==> src/rtl/hazard_ctrl.sv <==
// Hazard and pipeline-control unit for the 5-stage core.
// Drives operand forwarding selects, per-stage stalls and flushes, the
// data-memory wait-state stall and saturating stall/flush event counters.
//
// Memory wait FSM (state held in waitCnt):
//   state | meaning
//   IDLE  | waitCnt == 0, no access in progress or access on its first cycle
//   BUSY  | waitCnt  > 0, access still occupying M, whole pipe frozen
module hazard_ctrl #(
  parameter int REG_AW       = 5,
  parameter int DMEM_LATENCY = 1,
  parameter int FWD_ENABLE   = 1,
  parameter int CNT_W        = 32
) (
  input  logic              clk,
  input  logic              rst,
  input  logic [REG_AW-1:0] Rs1D,
  input  logic [REG_AW-1:0] Rs2D,
  input  logic [REG_AW-1:0] Rs1E,
  input  logic [REG_AW-1:0] Rs2E,
  input  logic [REG_AW-1:0] RdE,
  input  logic [REG_AW-1:0] RdM,
  input  logic [REG_AW-1:0] RdW,
  input  logic              RegWriteE,
  input  logic              RegWriteM,
  input  logic              RegWriteW,
  input  logic [1:0]        ResultSrcE,
  input  logic              PCSrcE,
  input  logic              MemReqM,
  input  logic              CntClr,
  output logic [1:0]        ForwardAE,
  output logic [1:0]        ForwardBE,
  output logic              StallF,
  output logic              StallD,
  output logic              StallE,
  output logic              StallM,
  output logic              StallW,
  output logic              FlushD,
  output logic              FlushE,
  output logic              MemBusy,
  output logic [CNT_W-1:0]  StallCnt,
  output logic [CNT_W-1:0]  FlushCnt
);

  localparam int WAIT_W = (DMEM_LATENCY > 1) ? $clog2(DMEM_LATENCY) : 1;
  localparam logic [WAIT_W-1:0] WAIT_LAST = WAIT_W'(DMEM_LATENCY - 1);

  logic [WAIT_W-1:0] waitCnt;
  logic              memStall;
  logic              loadUse;
  logic              rawNoFwd;
  logic              dataHaz;
  logic              branchFlush;

  // Forward select for one E-stage source; M beats W, x0 never forwarded.
  function automatic logic [1:0] fwdSel(input logic [REG_AW-1:0] rs,
                                        input logic              wrM,
                                        input logic [REG_AW-1:0] rdM,
                                        input logic              wrW,
                                        input logic [REG_AW-1:0] rdW);
    logic [1:0] sel;
    sel = 2'b00;
    if (wrM && (rdM != '0) && (rdM == rs))      sel = 2'b10;
    else if (wrW && (rdW != '0) && (rdW == rs)) sel = 2'b01;
    return sel;
  endfunction

  // Hazard detection; reset forces the wait stall low so the pipe sees a clean flush.
  always_comb begin
    memStall = !rst && MemReqM && (waitCnt != WAIT_LAST);
    loadUse  = (ResultSrcE == 2'b01) && (RdE != '0) &&
               ((RdE == Rs1D) || (RdE == Rs2D));
    rawNoFwd = ((Rs1D != '0) && ((RegWriteE && (RdE == Rs1D)) ||
                                 (RegWriteM && (RdM == Rs1D)))) ||
               ((Rs2D != '0) && ((RegWriteE && (RdE == Rs2D)) ||
                                 (RegWriteM && (RdM == Rs2D))));
    dataHaz  = (FWD_ENABLE != 0) ? loadUse : rawNoFwd;
    branchFlush = !rst && !memStall && PCSrcE;
  end

  // Forwarding, stall and flush outputs; the memory freeze overrides everything else.
  always_comb begin
    ForwardAE = 2'b00;
    ForwardBE = 2'b00;
    StallF    = 1'b0;
    StallD    = 1'b0;
    StallE    = 1'b0;
    StallM    = 1'b0;
    StallW    = 1'b0;
    FlushD    = 1'b0;
    FlushE    = 1'b0;
    MemBusy   = memStall;
    if (!rst && (FWD_ENABLE != 0)) begin
      ForwardAE = fwdSel(Rs1E, RegWriteM, RdM, RegWriteW, RdW);
      ForwardBE = fwdSel(Rs2E, RegWriteM, RdM, RegWriteW, RdW);
    end
    if (rst) begin
      FlushD = 1'b1;
      FlushE = 1'b1;
    end else if (memStall) begin
      StallF = 1'b1;
      StallD = 1'b1;
      StallE = 1'b1;
      StallM = 1'b1;
      StallW = 1'b1;
    end else if (PCSrcE) begin
      // The D instruction is squashed, so any stall for it is pointless.
      FlushD = 1'b1;
      FlushE = 1'b1;
    end else if (dataHaz) begin
      StallF = 1'b1;
      StallD = 1'b1;
      FlushE = 1'b1;
    end
  end

  // Wait-state counter: counts through the access, drops to 0 on the advancing cycle.
  always_ff @(posedge clk) begin
    if (rst)           waitCnt <= '0;
    else if (memStall) waitCnt <= waitCnt + WAIT_W'(1);
    else               waitCnt <= '0;
  end

  // Saturating performance counters; clear has priority over counting.
  always_ff @(posedge clk) begin
    if (rst || CntClr) begin
      StallCnt <= '0;
      FlushCnt <= '0;
    end else begin
      if (StallF && (StallCnt != '1))      StallCnt <= StallCnt + CNT_W'(1);
      if (branchFlush && (FlushCnt != '1)) FlushCnt <= FlushCnt + CNT_W'(1);
    end
  end

endmodule

==> config.mk <==
export PLATFORM = ihp-sg13g2
export DESIGN_NAME = hazard_ctrl
export DESIGN_NICKNAME = d
export VERILOG_FILES = /design/src/rtl/hazard_ctrl.sv
export SDC_FILE = /design/constraint.sdc
export NUM_CORES = 1
export LEC_CHECK = 0
export ABC_AREA = 1
export BUFFER_PORTS_ARGS = -buffer_cell sg13g2_buf_4
export CORE_MARGIN = 24
export CORE_UTILIZATION = 55
export CTS_BUF_LIST = sg13g2_buf_4
export DETAILED_ROUTE_END_ITERATION = 8
export PLACE_DENSITY = 0.83
export SLEW_MARGIN = 25
export SYNTH_ARGS = -nofsm -noshare
export SYNTH_HDL_FRONTEND = slang
export SYNTH_SLANG_ARGS = --single-unit
==> constraint.sdc <==
create_clock -name clk -period 2.8 [get_ports clk]
set_input_delay 0.14 -clock clk [delete_from_list [all_inputs] [get_ports clk]]
set_output_delay 0.14 -clock clk [all_outputs]
set_load 0.02 [all_outputs]
Yosys cells after proc, flatten, opt, wreduce, memory -nomap -nowiden
Index checks and enable logic that the tools add are counted.
W data, S select, Z words.
{"block": "word_totals", "output_inout_bits": 76, "register_bits": 65, "inputBits": 45, "wordCells": 56}
{"block": "op_classes", "reduce_logical": 22, "bitwise_logic": 1, "add_sub_neg": 3, "eq_ne": 9, "n_mux": 18}
{"cell": "$add A32 B1 Y32 const B", "n": 2}
{"cell": "$ne A32 B32 Y1 const B", "n": 2}
{"cell": "$eq A5 B5 Y1", "n": 6}
{"cell": "$reduce_bool A5 Y1", "n": 3}
{"cell": "$logic_and A1 B1 Y1", "n": 14}
{"cell": "$mux W1", "n": 14}
{"cell": "$mux W2", "n": 4}
{"cell": "$eq A2 B1 Y1 const B", "n": 1}
{"cell": "$logic_not A1 Y1", "n": 2}
{"cell": "$logic_or A1 B1 Y1", "n": 2}
{"cell": "$reduce_or A2 Y1", "n": 1}
{"cell": "$add A1 B1 Y1 const B", "n": 1}
{"cell": "$not A1 Y1", "n": 1}

Logic depth before layout (Yosys ltp)
Gate-level depths: netlist (run 1).
{"block": "depth", "word_depth": 8, "ltp_mapped": 21, "mapped_depth_nobuf": 19}

Worst setup path after synthesis (run 1)
OpenSTA, ideal clock, no wires.
{"block": "synth_path", "path_type": "reg2reg", "start": "register StallCnt[2]", "end": "register StallCnt[9]", "required_time_ns": 2.679, "n_path_buf": 2, "path_stages_with_launch": 17, "arrival_ns": 2.247, "setup_slack_ns": 0.431, "cell_sequence": "dfrbpq_1 -> nand3_1 -> nor3_2 -> nand4_1 -> nor3_2 -> nand4_1 -> nor3_2 -> nand4_1 -> nor3_2 -> nand4_1 -> nor3_2 -> nand4_1 -> buf_4 -> buf_16 -> nand3_1 -> nand2_2 -> nor2_2"}
{"block": "synth_via", "elab_chain_len": 2}
{"element": "start: declaration", "line_no": "41", "rtl": "output logic [CNT_W-1:0] StallCnt,"}
{"element": "start signal: assignment", "line_no": "130", "rtl": "if (StallF && (StallCnt != '1)) StallCnt <= StallCnt + CNT_W'(1);"}
{"element": "parallel branches: the longest is 2 deep, another holds $add A32 B1 Y32"}
Parallel ways; which one is timed is not known.
A chain may end at the register's enable or synchronous reset.

Worst setup path after layout (run 1)
{"block": "layout_path", "start": "register StallCnt[0]", "end": "register StallCnt[10]"}
Same word-level chain as after synthesis.

==> results of run 1 <==
[kinds of logic (layout without fill, tap and decap cells)]
| kind of cell | Yosys count | after routing | share of synthesized area |
|---|---|---|---|
| xor gates and xnor gates | 43 | 43 | 0.0843 |
| AOI/OAI and AO/OA | 67 | 67 | 0.0858 |
| other | 2 | 66 | 0.00196 |
| DFF | 65 | 65 | 0.430 |
| buffers and inverters | 84 | 268 | 0.0807 |
| and+or+nand+nor | 269 | 269 | 0.317 |
[final timing paths]
check | start | slack [ns] | depth (start not counted) | end
setup / recovery | StallCnt[0]$_SDFFE_PP0P_ | 0.14 | 18 | StallCnt[10]$_SDFFE_PP0P_
hold / removal | CntClr | 0.15 | 4 | FlushCnt[1]$_SDFFE_PP0P_
setup reg to reg | StallCnt[0]$_SDFFE_PP0P_ | 0.14 | 18 | StallCnt[10]$_SDFFE_PP0P_
hold reg to reg | StallCnt[2]$_SDFFE_PP0P_ | 0.31 | 2 | StallCnt[2]$_SDFFE_PP0P_
[what timing repair did]
item	4_1_cts	5_1_grt
setup buffers	1	24
pin swaps	1	16
endpoints found under the setup margin	3	63
resized for setup	0	20
hold buffers	0	0
[worst min-delay path, stage by stage]
cell	delay (ns)
buf_4	0.06
nor2_1	0.09
o21ai_1	0.06
nor2_1	0.03
[per-layer routing]
metal | share of wire | up-vias | track usage
Metal4 | 0.033 | 2 | 0
Metal2 | 0.51 | 1780 | 0.216
Metal1 | - | 2179 | -
Metal5 | 0.0014 | - | 0
Metal3 | 0.46 | 107 | 0.138
[power groups by stage]
stage | registers, uW | clock network, uW | logic, uW
3_3_place_gp | 1270 | 0 | 135
2_1_floorplan | 1280 | 0 | 70.8
5_1_grt | 1260 | 533 | 156
3_5_place_dp | 1270 | 0 | 139
6_report | 1260 | 476 | 142
4_1_cts | 1260 | 489 | 139
[flip-flops by register name (all words and copies together), names as in the netlist]
signal and flops:
FlushCnt 32, StallCnt 32, waitCnt 1
[cell usage in the layout, fill, tap and decap left out, types with 13 or more instances in the layout]
| master | count |
|---|---|
| buf_4 | 140 |
| xor2_1 | 17 |
| nand2_1 | 68 |
| a21oi_1 | 48 |
| nand2_2 | 26 |
| nand3_1 | 39 |
| nor2_1 | 60 |
| nand4_1 | 18 |
| nor3_1 | 13 |
| tiehi | 65 |
| buf_1 | 45 |
| dfrbpq_1 | 62 |
| inv_1 | 75 |
| xnor2_1 | 26 |
| o21ai_1 | 14 |
[cell type report]
type,count,area share
timing repair buffer,176,0.215
tie,66,0.0472
multi-input combinational,379,0.359
clock inverter,15,0.00804
clock buffer,17,0.0243
inverter,60,0.0322
sequential,65,0.314
[stage by stage]
stage | hold slack, ns | power [uW] | area, um^2
CTS | 0.143 | 1890 | 9900
floorplan | 0.331 | 1350 | 7870
global route | 0.142 | 1950 | 10200
finish | 0.146 | 1880 | 10200
detailed placement | 0.297 | 1410 | 9560
global placement | 0.290 | 1410 | 9560
==> results.txt, run 1 <==
* Dpl ws: 0.0239 ns
- The number of buffers and inverters on the critical path is 4.
* Crit-path leading delay family: simple AND/OR/NAND/NOR gates
- Row cnt: 30
- Ranked by total cell area, the synthesized netlist is headed by dfrbpq_1 (43%), nand2_1 (7.1%), nor2_1 (6.0%).
- For this run, the number of Yosys warnings is 1.
- Gate power share: 0.076
- The max-fanout violation count was 1.
- Of the total power, registers draw 0.671.
* Most area-hungry cell type in the Yosys netlist: dfrbpq_1
- At the later pin of the worst-skew pair, clock insertion delay measures 0.29 ns.
* Max Cap Viol: 0
- Counting along the longest clock path gives a buffer depth of 2.
- STA classifies the critical path startpoint as a flip-flop.
- The area growth from synthesis to layout is 37.2%.
- CTS placed an instance of buf_4 at the clock tree root.
- Max Freq: 377 MHz
* Routed Wire Length: 16.9 mm
- 121 I/O pins were placed.
- Fraction of power consumed by the clock network: 0.254
- Power per Cell Area: 185 nW/um^2
- Walking the worst path, the cells encountered are nand3_1 > nor3_2 > nand4_1 > buf_2 > nor3_2 > nand4_1 > nor3_2 > nand4_1 > buf_2 > nor3_2 > nand4_1 > nor3_2 > nand4_1 > buf_2 > buf_1 > nand2_1 > nand2_1 > a21oi_1.
- Net switching share of the total power: 0.169
* Class of the tightest hold or removal check: primary input to flip-flop
* Final setup TNS: 0 ns
- In this run, the number of DRC markers left after iteration 0 of detailed routing was 270.
- Of the post-synthesis cell area, the dominant cell type holds 0.430.
* Net switching power figure: 317 uW
- The first global-routing pass estimated 26.2 mm of wire.
* Setup violation total in the final timing report: 0
- Dividing the detail-routed wire length by the instance count gives 21.8 um.
- Antenna Violating Nets Remaining: 0
- Inserted Diodes: 0
- The via count of the first global-routing pass was 4081.
* Outcome: finished, violations left
- Static leakage: 0.243 uW
- Routed length on Metal2: 8.63 mm
* Delay of the slowest critical-path stage: 0.22 ns
- Post-route non-filler standard cell count: 778
- Placed cell count: 721
- Between clock sinks in the finished design, the worst skew comes to 0.00772 ns.
- The most used flip-flop cell after synthesis is dfrbpq_1.
- Total Metal3 wirelength after detailed routing: 7.72 mm
- Of the synthesized area, sequential elements account for 0.430.
* Cell variety after synth: 29
* GRT overflow: 0
- In this run the cell area of the synthesized design comes to 7400 um^2.
- The number of antenna violations at the first check in global routing came to 0.
* Average instance area after synthesis: 14.0 um^2
- For this run, the detailed router's first-pass iteration total came to 4.
- Along the worst path, the maximum fanout reaches 6.
- The total count of hold-check failures in the final report is 0.
* Cell types with the highest counts after synthesis: nand2_1 (72), dfrbpq_1 (65), nor2_1 (61)
- Routability-driven placement finished with a final weighted congestion of 0.600.
* Die X-Extent: 164 um
- After clock tree synthesis, the clock-pin slew on the worst setup and hold paths is 0.04 ns.
* Share of post-route cells with drive strength above 1: 0.254
- Via total after detailed routing: 4068
- VDD sags by at most 4360 uV.
- Arrival time at the worst endpoint: 2.81 ns
- Across every metal layer, demand over resource in global routing totals 0.0862.
- Combined flip-flop and latch cell area: 3190 um^2
* Measured slew at the worst slew-check pin: 0.303 ns
* Number of pins exceeding their max-slew limit in the final report: 0
* Unrepaired setup endpoints after global routing: true
* TritonCTS clock tree: built
- Count of mapped cells out of synthesis: 530
* Std-Cell Core Area: 13100 um^2
- The initial utilization of the core area, before any placement, comes to 0.564.
- The worst path meets setup with 0.144 ns of slack.
- The multi-input combinational cells in the finished layout cover a total of 3650 um^2.
- TritonCTS created 17 clock buffers.
- The critical path in this run is classified as flip-flop to flip-flop.
- After detailed routing, the number of vias per cell comes to 5.23.
* Filler cell count: 617
- Drt drc: 0
* Most instantiated library cell after synthesis: nand2_1
- The final reports fail on max-fanout violations.
- STA classifies the critical path endpoint as a flip-flop.
- The internal power of the cells totals 1560 uW.
- The floorplan step defined a die boundary enclosing 26900 um^2.
- Number of tapcells: 0
* H-tree depth: 4
- Entering global routing, the biggest net connects 17 pins.
- WP data required: 2.95 ns
* Clock period minus worst slack: 2.66 ns
- Slew Limit Headroom: 0.879
* Final core area utilization: 0.774
* Placed wire-length estimate: 13.8 mm
- The final layout contains 810 nets.
- In this run the vertical extent of the chip is 164 um.
* Routed wl Metal4: 557 um
* Buffers on Ports: 119
- Count of state elements after synthesis: 65
- TritonCTS Sinks: 65
* Library cell contributing the largest single delay on the critical path: nand4_1
- Final Cycle Share: 0.948
(Power assumes the default switching activity.)
==> inputs of run 2 (changes only) <==
--- a/config.mk
+++ b/config.mk
@@ -6,12 +6,12 @@
 export NUM_CORES = 1
 export LEC_CHECK = 0
 export ABC_AREA = 1
+export ABC_CLOCK_PERIOD_IN_PS = 2800
 export BUFFER_PORTS_ARGS = -buffer_cell sg13g2_buf_4
 export CORE_MARGIN = 24
-export CORE_UTILIZATION = 55
+export CORE_UTILIZATION = 40
 export CTS_BUF_LIST = sg13g2_buf_4
 export DETAILED_ROUTE_END_ITERATION = 8
-export PLACE_DENSITY = 0.83
 export SLEW_MARGIN = 25
 export SYNTH_ARGS = -nofsm -noshare
 export SYNTH_HDL_FRONTEND = slang
==> run 2 against run 1 <==
Compared with the run above: global-route usage decreased by 1.8 points; worst setup slack improved by 0.12 ns; the flow still finishes with violations (max-fanout violations); critical path depth unchanged; clock skew rose by 0.00077 ns; largest cell class unchanged; combinational power about the same; fmax is 4.6% higher; routed wire length fell by 2.1%; highest routed layer is now Metal4; non-clock buffer count is 14 lower; hold slack worse by 0.0023 ns; clock power up 3%; cell area fell by 1.1%.
==> results.txt, run 2 (synthesis results as in run 1) <==
- Most common library cell in the layout ignoring fill and taps: buf_4
- The area growth from synthesis to layout is 35.6%.
- Violated checks: max-fanout violations
* Total clock buffers created by CTS: 17
- Logic depth of the worst setup path including buffers: 18
* Max Root-Sink Buffers: 2
- Number of tapcells: 0
* Class of the tightest hold or removal check: primary input to flip-flop
* H-tree depth: 4
- Max-fanout violation count: 1
- Setup violation total in the final timing report: 0
- Setup crit end kind: flip-flop
- Dividing the detail-routed wire length by the instance count gives 21.7 um.
- Die outline area: 33900 um^2
- The finished layout holds 764 standard cells, fillers aside.
- Wire length of the first global-routing pass: 26.3 mm
- Via total after detailed routing: 3867
* Share of post-route cells with drive strength above 1: 0.249
* Cell area after placement: 9610 um^2
- During I/O placement, the number of pins put on the boundary was 121.
- The total count of hold-check failures in the final report was 0.
- Counting every sink on the clock net gives 65.
* Placed wire-length estimate: 13.6 mm
- The critical path ends at StallCnt[18]$_SDFFE_PP0P_.
- Power per Cell Area: 188 nW/um^2
- The routed design could run at a clock period as short as 2.54 ns.
- Gr usage total: 0.0677
* DR iter-0 viols: 154
- The tool flagged a number of max-cap violations equal to 0.
- TritonCTS clock tree: built
- In this run the horizontal extent of the chip is 184 um.
* Number of global-route vias before repair: 4059
* Gpl congestion: 0.587
- For flop-to-flop paths, the worst setup slack is 0.26 ns.
- Clock skew on the completed layout was measured at 0.00850 ns.
* Worst reg2reg startpoint: StallCnt[0]$_SDFFE_PP0P_
* Library cell contributing the largest single delay on the critical path: dfrbpq_1
- STA classifies the critical path startpoint as a flip-flop.
- Global routing finished with a remaining overflow of 0.
- Std-Cell Core Area: 18000 um^2
- Initial cell density of the core: 0.412
* Placed cell count: 723
- IR drop worst, VDD: 2670 uV
- Row generation in the floorplan step produced 35 rows.
- The tree is rooted in a buf_4.
- The first detailed-routing pass ran for 4 iterations.
- Delay of the slowest critical-path stage: 0.21 ns
* Buffers on Ports: 119
- Traced cell by cell, the critical path runs through nand3_1 > nor3_2 > nand4_1 > nor3_2 > nand4_1 > nor3_2 > nand4_1 > buf_2 > nor3_2 > nand4_1 > nor3_2 > nand4_1 > buf_1 > buf_2 > nand2_1 > nand2_1 > nand2_1 > nor2_2.
- After detailed routing, the total wire length is 16.6 mm.
* Measured slew at the worst slew-check pin: 0.312 ns
- Clock transition at the register clock pins on the worst setup and hold paths after CTS: 0.04 ns
- The die is 184 um tall.
* Max Freq: 394 MHz
* Static leakage: 0.539 uW
- Arrival time at the worst endpoint: 2.70 ns
- Entering global routing, the biggest net connects 17 pins.
- Worst-path maximum fanout: 8
- Outcome: finished, violations left
- Number of pins exceeding their max-slew limit in the final report: 0
* Final Cycle Share: 0.907
- Final design instance area without fill: 10000 um^2
- WP data required: 2.96 ns
* Reg2Reg Depth: 18
* Slew Limit Headroom: 0.876
- Post-DR vias/cell: 5.06
- Antenna Violating Nets Remaining: 0
* Registers with the most flip-flops: FlushCnt x32, StallCnt x32, waitCnt x1
* Worst Setup SP: StallCnt[0]$_SDFFE_PP0P_
- R2R Path End: StallCnt[18]$_SDFFE_PP0P_
* Number of antenna violations at the first check in global routing: 0
* CP Class: flip-flop to flip-flop
* Commonest cells after routing, fill and taps aside: buf_4 (136), inv_1 (75), nand2_1 (71)
- In the routed design, unresolved DRC markers number 0.
- Filler cell count: 1058
* Crit path buffers/inverters: 3
* Final Net Count: 796
- Crit-path leading delay family: simple AND/OR/NAND/NOR gates
- On the final layout, the worst hold slack is 0.144 ns.
- The number of antenna diodes in the final layout is 0.
- For the worst-skew pair, the clock arrives at the later sink with an insertion delay of 0.29 ns.
run 2: cell count changes in the layout (fill, tap and decap cells not counted):
| cell | previous run | this run |
|---|---|---|
| buf_2 | 8 | 7 |
| nor2_2 | 6 | 8 |
| dfrbpq_1 | 62 | 65 |
| nand2_1 | 68 | 71 |
| nor3_1 | 13 | 14 |
| buf_1 | 45 | 34 |
| nor2_1 | 60 | 58 |
| nor3_2 | 10 | 9 |
| nand2_2 | 26 | 23 |
| dfrbpq_2 | 3 | 0 |
| buf_8 | 0 | 2 |
| buf_4 | 140 | 136 |
run 2: layout make-up:
class	count	area (um^2)	share of cell area
Clock buffer	17	247	0.0246
Clock inverter	15	81.6	0.00813
Inverter	60	327	0.0325
Multi-Input combinational cell	379	3630	0.362
Sequential cell	65	3180	0.317
Tie cell	66	479	0.0477
Timing Repair Buffer	162	2080	0.208
run 2: worst min-delay path, delay by kind of cell:
family	cells	cell delay, ns
and+or+nand+nor	2	0.12
buffers and inverters	1	0.06
AOI/OAI and AO/OA	1	0.06
run 2: worst min-delay path by stage:
stage,start,end,slack [ns],depth (start not counted)
final,CntClr,FlushCnt[2]$_SDFFE_PP0P_,0.14,4
after global routing,CntClr,FlushCnt[1]$_SDFFE_PP0P_,0.13,4
after CTS,CntClr,FlushCnt[2]$_SDFFE_PP0P_,0.14,4
after detailed placement,StallCnt[2]$_SDFFE_PP0P_,StallCnt[2]$_SDFFE_PP0P_,0.30,2
after global placement,FlushCnt[20]$_SDFFE_PP0P_,FlushCnt[20]$_SDFFE_PP0P_,0.30,2
after floorplan,StallCnt[14]$_SDFFE_PP0P_,StallCnt[14]$_SDFFE_PP0P_,0.33,2
run 2: stage by stage:
step / total power [uW] / util / setup WS (ns) / TNS, ns
6_report: 1890 / 0.559 / 0.260 / 0
5_1_grt: 1970 / 0.559 / -0.00541 / -0.00630
4_1_cts: 1910 / 0.553 / 0.105 / 0
3_5_place_dp: 1420 / 0.535 / 0.118 / 0
3_3_place_gp: 1420 / 0.535 / 0.170 / 0
2_1_floorplan: 1350 / - / 0.431 / 0
run 2: per-layer routing:
| layer | up-vias | global-route usage | wire, um |
|---|---|---|---|
| Metal5 | - | 0 | 0 |
| Metal1 | 2145 | - | - |
| Metal2 | 1691 | 0.159 | 8580 |
| Metal3 | 31 | 0.116 | 7880 |
| Metal4 | 0 | 0 | 112 |
run 2: timing repair:
item,CTS,global route
resized for setup,0,8
setup buffers,0,9
setup endpoints to repair,0,62
hold buffers,0,0
run 2: power by group:
group / switching, uW / internal, uW
Sequential: 2.21 / 1260
Combinational: 74.5 / 68.4
Clock: 251 / 237
Total: 327 / 1560
==> inputs of run 3 (changes only) <==
==> constraint.sdc (replaced) <==
create_clock -name clk -period 2.8 [get_ports clk]
set_input_delay 0.42 -clock clk [delete_from_list [all_inputs] [get_ports clk]]
set_output_delay 0.42 -clock clk [all_outputs]
set_load 0.01 [all_outputs]
==> run 3 against run 2 <==
Compared with the run above: the run still ends with max-fanout violations unresolved; register-to-register slack worse by 0.03 ns; sequential power hardly changed; die area stayed put; sequential share of layout area is 0.068 points lower; combinational power hardly changed; worst setup slack worse by 0.034 ns; flip-flop and latch count stayed put; non-clock buffer count is 3 higher; critical path type unchanged; critical endpoint is now StallCnt[0]$_SDFFE_PP0P_; largest power group unchanged; highest routed layer unchanged.
==> results.txt, run 3 (synthesis results as in run 1) <==
* Number of hold buffers added after CTS: 0
- The filler cells instantiated in the layout total 1056.
* Length of the first detailed-routing pass in iterations: 4
- In the routed design, unresolved DRC markers number 0.
- The detail route stage leaves a number of antenna-violating nets equal to 0.
* Violated checks: max-fanout violations
- Combined flip-flop and latch cell area: 3180 um^2
* Final Net Count: 799
* Routed length on Metal2: 8.67 mm
* Arrival time at the worst endpoint: 2.73 ns
- H-tree depth: 4
- Power per Cell Area: 187 nW/um^2
- Measured on the finished design, the core utilization comes to 0.560.
- The share of total power dissipated in combinational logic is 0.075.
* Die span in y: 184 um
* Total clock buffers created by CTS: 17
- For this design the top-level I/O count stands at 121.
- The clock net in this run drives a total of 65 sinks.
- CP Class: flip-flop to flip-flop
- Max Root-Sink Buffers: 2
- The worst hold path belongs to the class flip-flop to flip-flop.
* Flop-to-flop setup slack: 0.23 ns
- The first global-routing pass estimated 26.1 mm of wire.
- Summing internal, switching and leakage power gives 1880 uW.
- Registers with the most flip-flops: FlushCnt x32, StallCnt x32, waitCnt x1
- Net switching share of the total power: 0.168
* Slew Limit Headroom: 0.869
- Of all nets on the critical path, the largest fanout is 8.
- Commonest cells after routing, fill and taps aside: buf_4 (137), inv_1 (75), nand2_1 (71)
- Static timing analysis puts the maximum clock frequency at 389 MHz.
* Hold Violations, Final: 0
- TritonCTS clock tree: built
- Pin count of the biggest net entering global routing: 17
- Static leakage: 0.539 uW
* Share of post-route cells with drive strength above 1: 0.246
- The final layout contains routed wiring with a total length of 16.6 mm.
- The flow ran to the end, but the final reports show violations.
- The routed design uses 199 um of Metal4 wire.
- Die outline area: 33900 um^2
- In the global route stage, overall resource usage came out at 0.0673.
- Setup slack of the critical path after layout: 0.226 ns
- IR drop worst, VDD: 10600 uV
- Die X-Extent: 184 um
- Inserted Diodes: 0
- In the finished design, the share of the clock period the worst path needs comes to 0.919.
* Row cnt: 35
- Multi-input gate area: 3630 um^2
- Global routing finished with a remaining overflow of 0.
* Gpl congestion: 0.593
- The via count of the first global-routing pass is 4047.
- Measured slew at the worst slew-check pin: 0.328 ns
* Clock transition at the register clock pins on the worst setup and hold paths after CTS: 0.04 ns
- Dividing the detail-routed via count by the number of cells gives 5.14.
* Std-Cell Core Area: 18000 um^2
- WP data required: 2.95 ns
* Number of tapcells: 0
- Clock skew on the completed layout was measured at 0.00449 ns.
- Clock tree root driver cell: buf_4
- Clock period minus worst slack: 2.57 ns
- Dpl ws: 0.112 ns
- Placed wire-length estimate: 13.5 mm
- Setup violations remaining at the end of the flow were counted as 0.
- The clock reaches the later pin of the worst-skew pair after 0.28 ns.
* DR iter-0 viols: 156
- Number of antenna violations at the first check in global routing: 0
* Cell internal pwr: 1560 uW
- Area growth syn-to-layout: 35.9%
- The worst setup path is captured at a flip-flop.
- Most common library cell in the layout ignoring fill and taps: buf_4
* Fraction of power consumed by the clock network: 0.255
- Of the total power, registers draw 0.671.
- For this configuration, the core starts out at a cell density of 0.412.
- Total Metal3 wirelength after detailed routing: 7.76 mm
- The max-fanout violation count came to 1.
- The final max-slew violation count came to 0.
* Max Cap Viol: 0
* Average routed wire per standard cell: 21.7 um
* Buffers on Ports: 119
* Via total after detailed routing: 3946
- Sort of element at the start of the critical path: flip-flop
- Summed over all nets, the switching power comes to 315 uW.
==> run 3: cell types whose count changed in the layout (fill, tap and decap cells not counted) <==
cell,delta
nor2_1,+2
nor2_2,-2
buf_1,+2
buf_4,+1
==> run 3: area by class of cell <==
| type | instances | area share |
|---|---|---|
| tie | 66 | 0.0476 |
| sequential | 65 | 0.317 |
| clock buffer | 17 | 0.0245 |
| timing repair buffer | 165 | 0.210 |
| clock inverter | 15 | 0.00812 |
| multi-input combinational | 379 | 0.361 |
| inverter | 60 | 0.0325 |
==> run 3: timing repair <==
| action | 4_1_cts | 5_1_grt |
|---|---|---|
| setup buffers | 0 | 12 |
| setup endpoints to repair | 0 | 62 |
| gates resized for setup | 0 | 6 |
==> run 3: per-stage QoR <==
stage	instances	setup TNS, ns	instance area [um^2]	hold WS (ns)
after detailed placement	723	0	9610	0.296
after floorplan	594	0	7870	0.297
after CTS	755	0	9940	0.309
after global placement	723	0	9610	0.293
after global routing	767	-0.100	10100	0.341
final	767	0	10100	0.308
==> run 3: power by group through the flow <==
stage               logic [uW]  registers [uW]  clock network [uW]
global route               155            1260                 537
global placement           137            1270                   0
detailed placement         139            1280                   0
finish                     140            1260                 478
CTS                        140            1260                 499
floorplan                 68.8            1280                   0
==> run 3: final timing paths <==
check                                              start                  endpoint  cells past startpoint
worst min-delay path            StallCnt[2]$_SDFFE_PP0P_  StallCnt[2]$_SDFFE_PP0P_                      2
worst max-delay path            StallCnt[1]$_SDFFE_PP0P_  StallCnt[0]$_SDFFE_PP0P_                     18
worst min register to register  StallCnt[2]$_SDFFE_PP0P_  StallCnt[2]$_SDFFE_PP0P_                      2
worst max register to register  StallCnt[1]$_SDFFE_PP0P_  StallCnt[0]$_SDFFE_PP0P_                     18
==> run 3: worst max-delay path: stages (launching register included) <==
cell	delay, ns
dfrbpq_1	0.21
nand3_1	0.14
nor3_2	0.13
nand4_1	0.20
nor3_2	0.14
nand4_1	0.13
buf_2	0.11
nor3_2	0.10
nand4_1	0.12
buf_2	0.11
nor3_2	0.09
nand4_1	0.16
nor3_2	0.15
nand4_1	0.14
buf_2	0.16
buf_2	0.16
nand2_2	0.05
nand2_1	0.05
a21oi_1	0.07
==> run 3: routing by layer <==
layer,vias up,part of all wire,track usage
Metal4,0,0.012,0
Metal5,-,0,0
Metal3,45,0.47,0.112
Metal2,1739,0.52,0.162
Metal1,2162,-,-
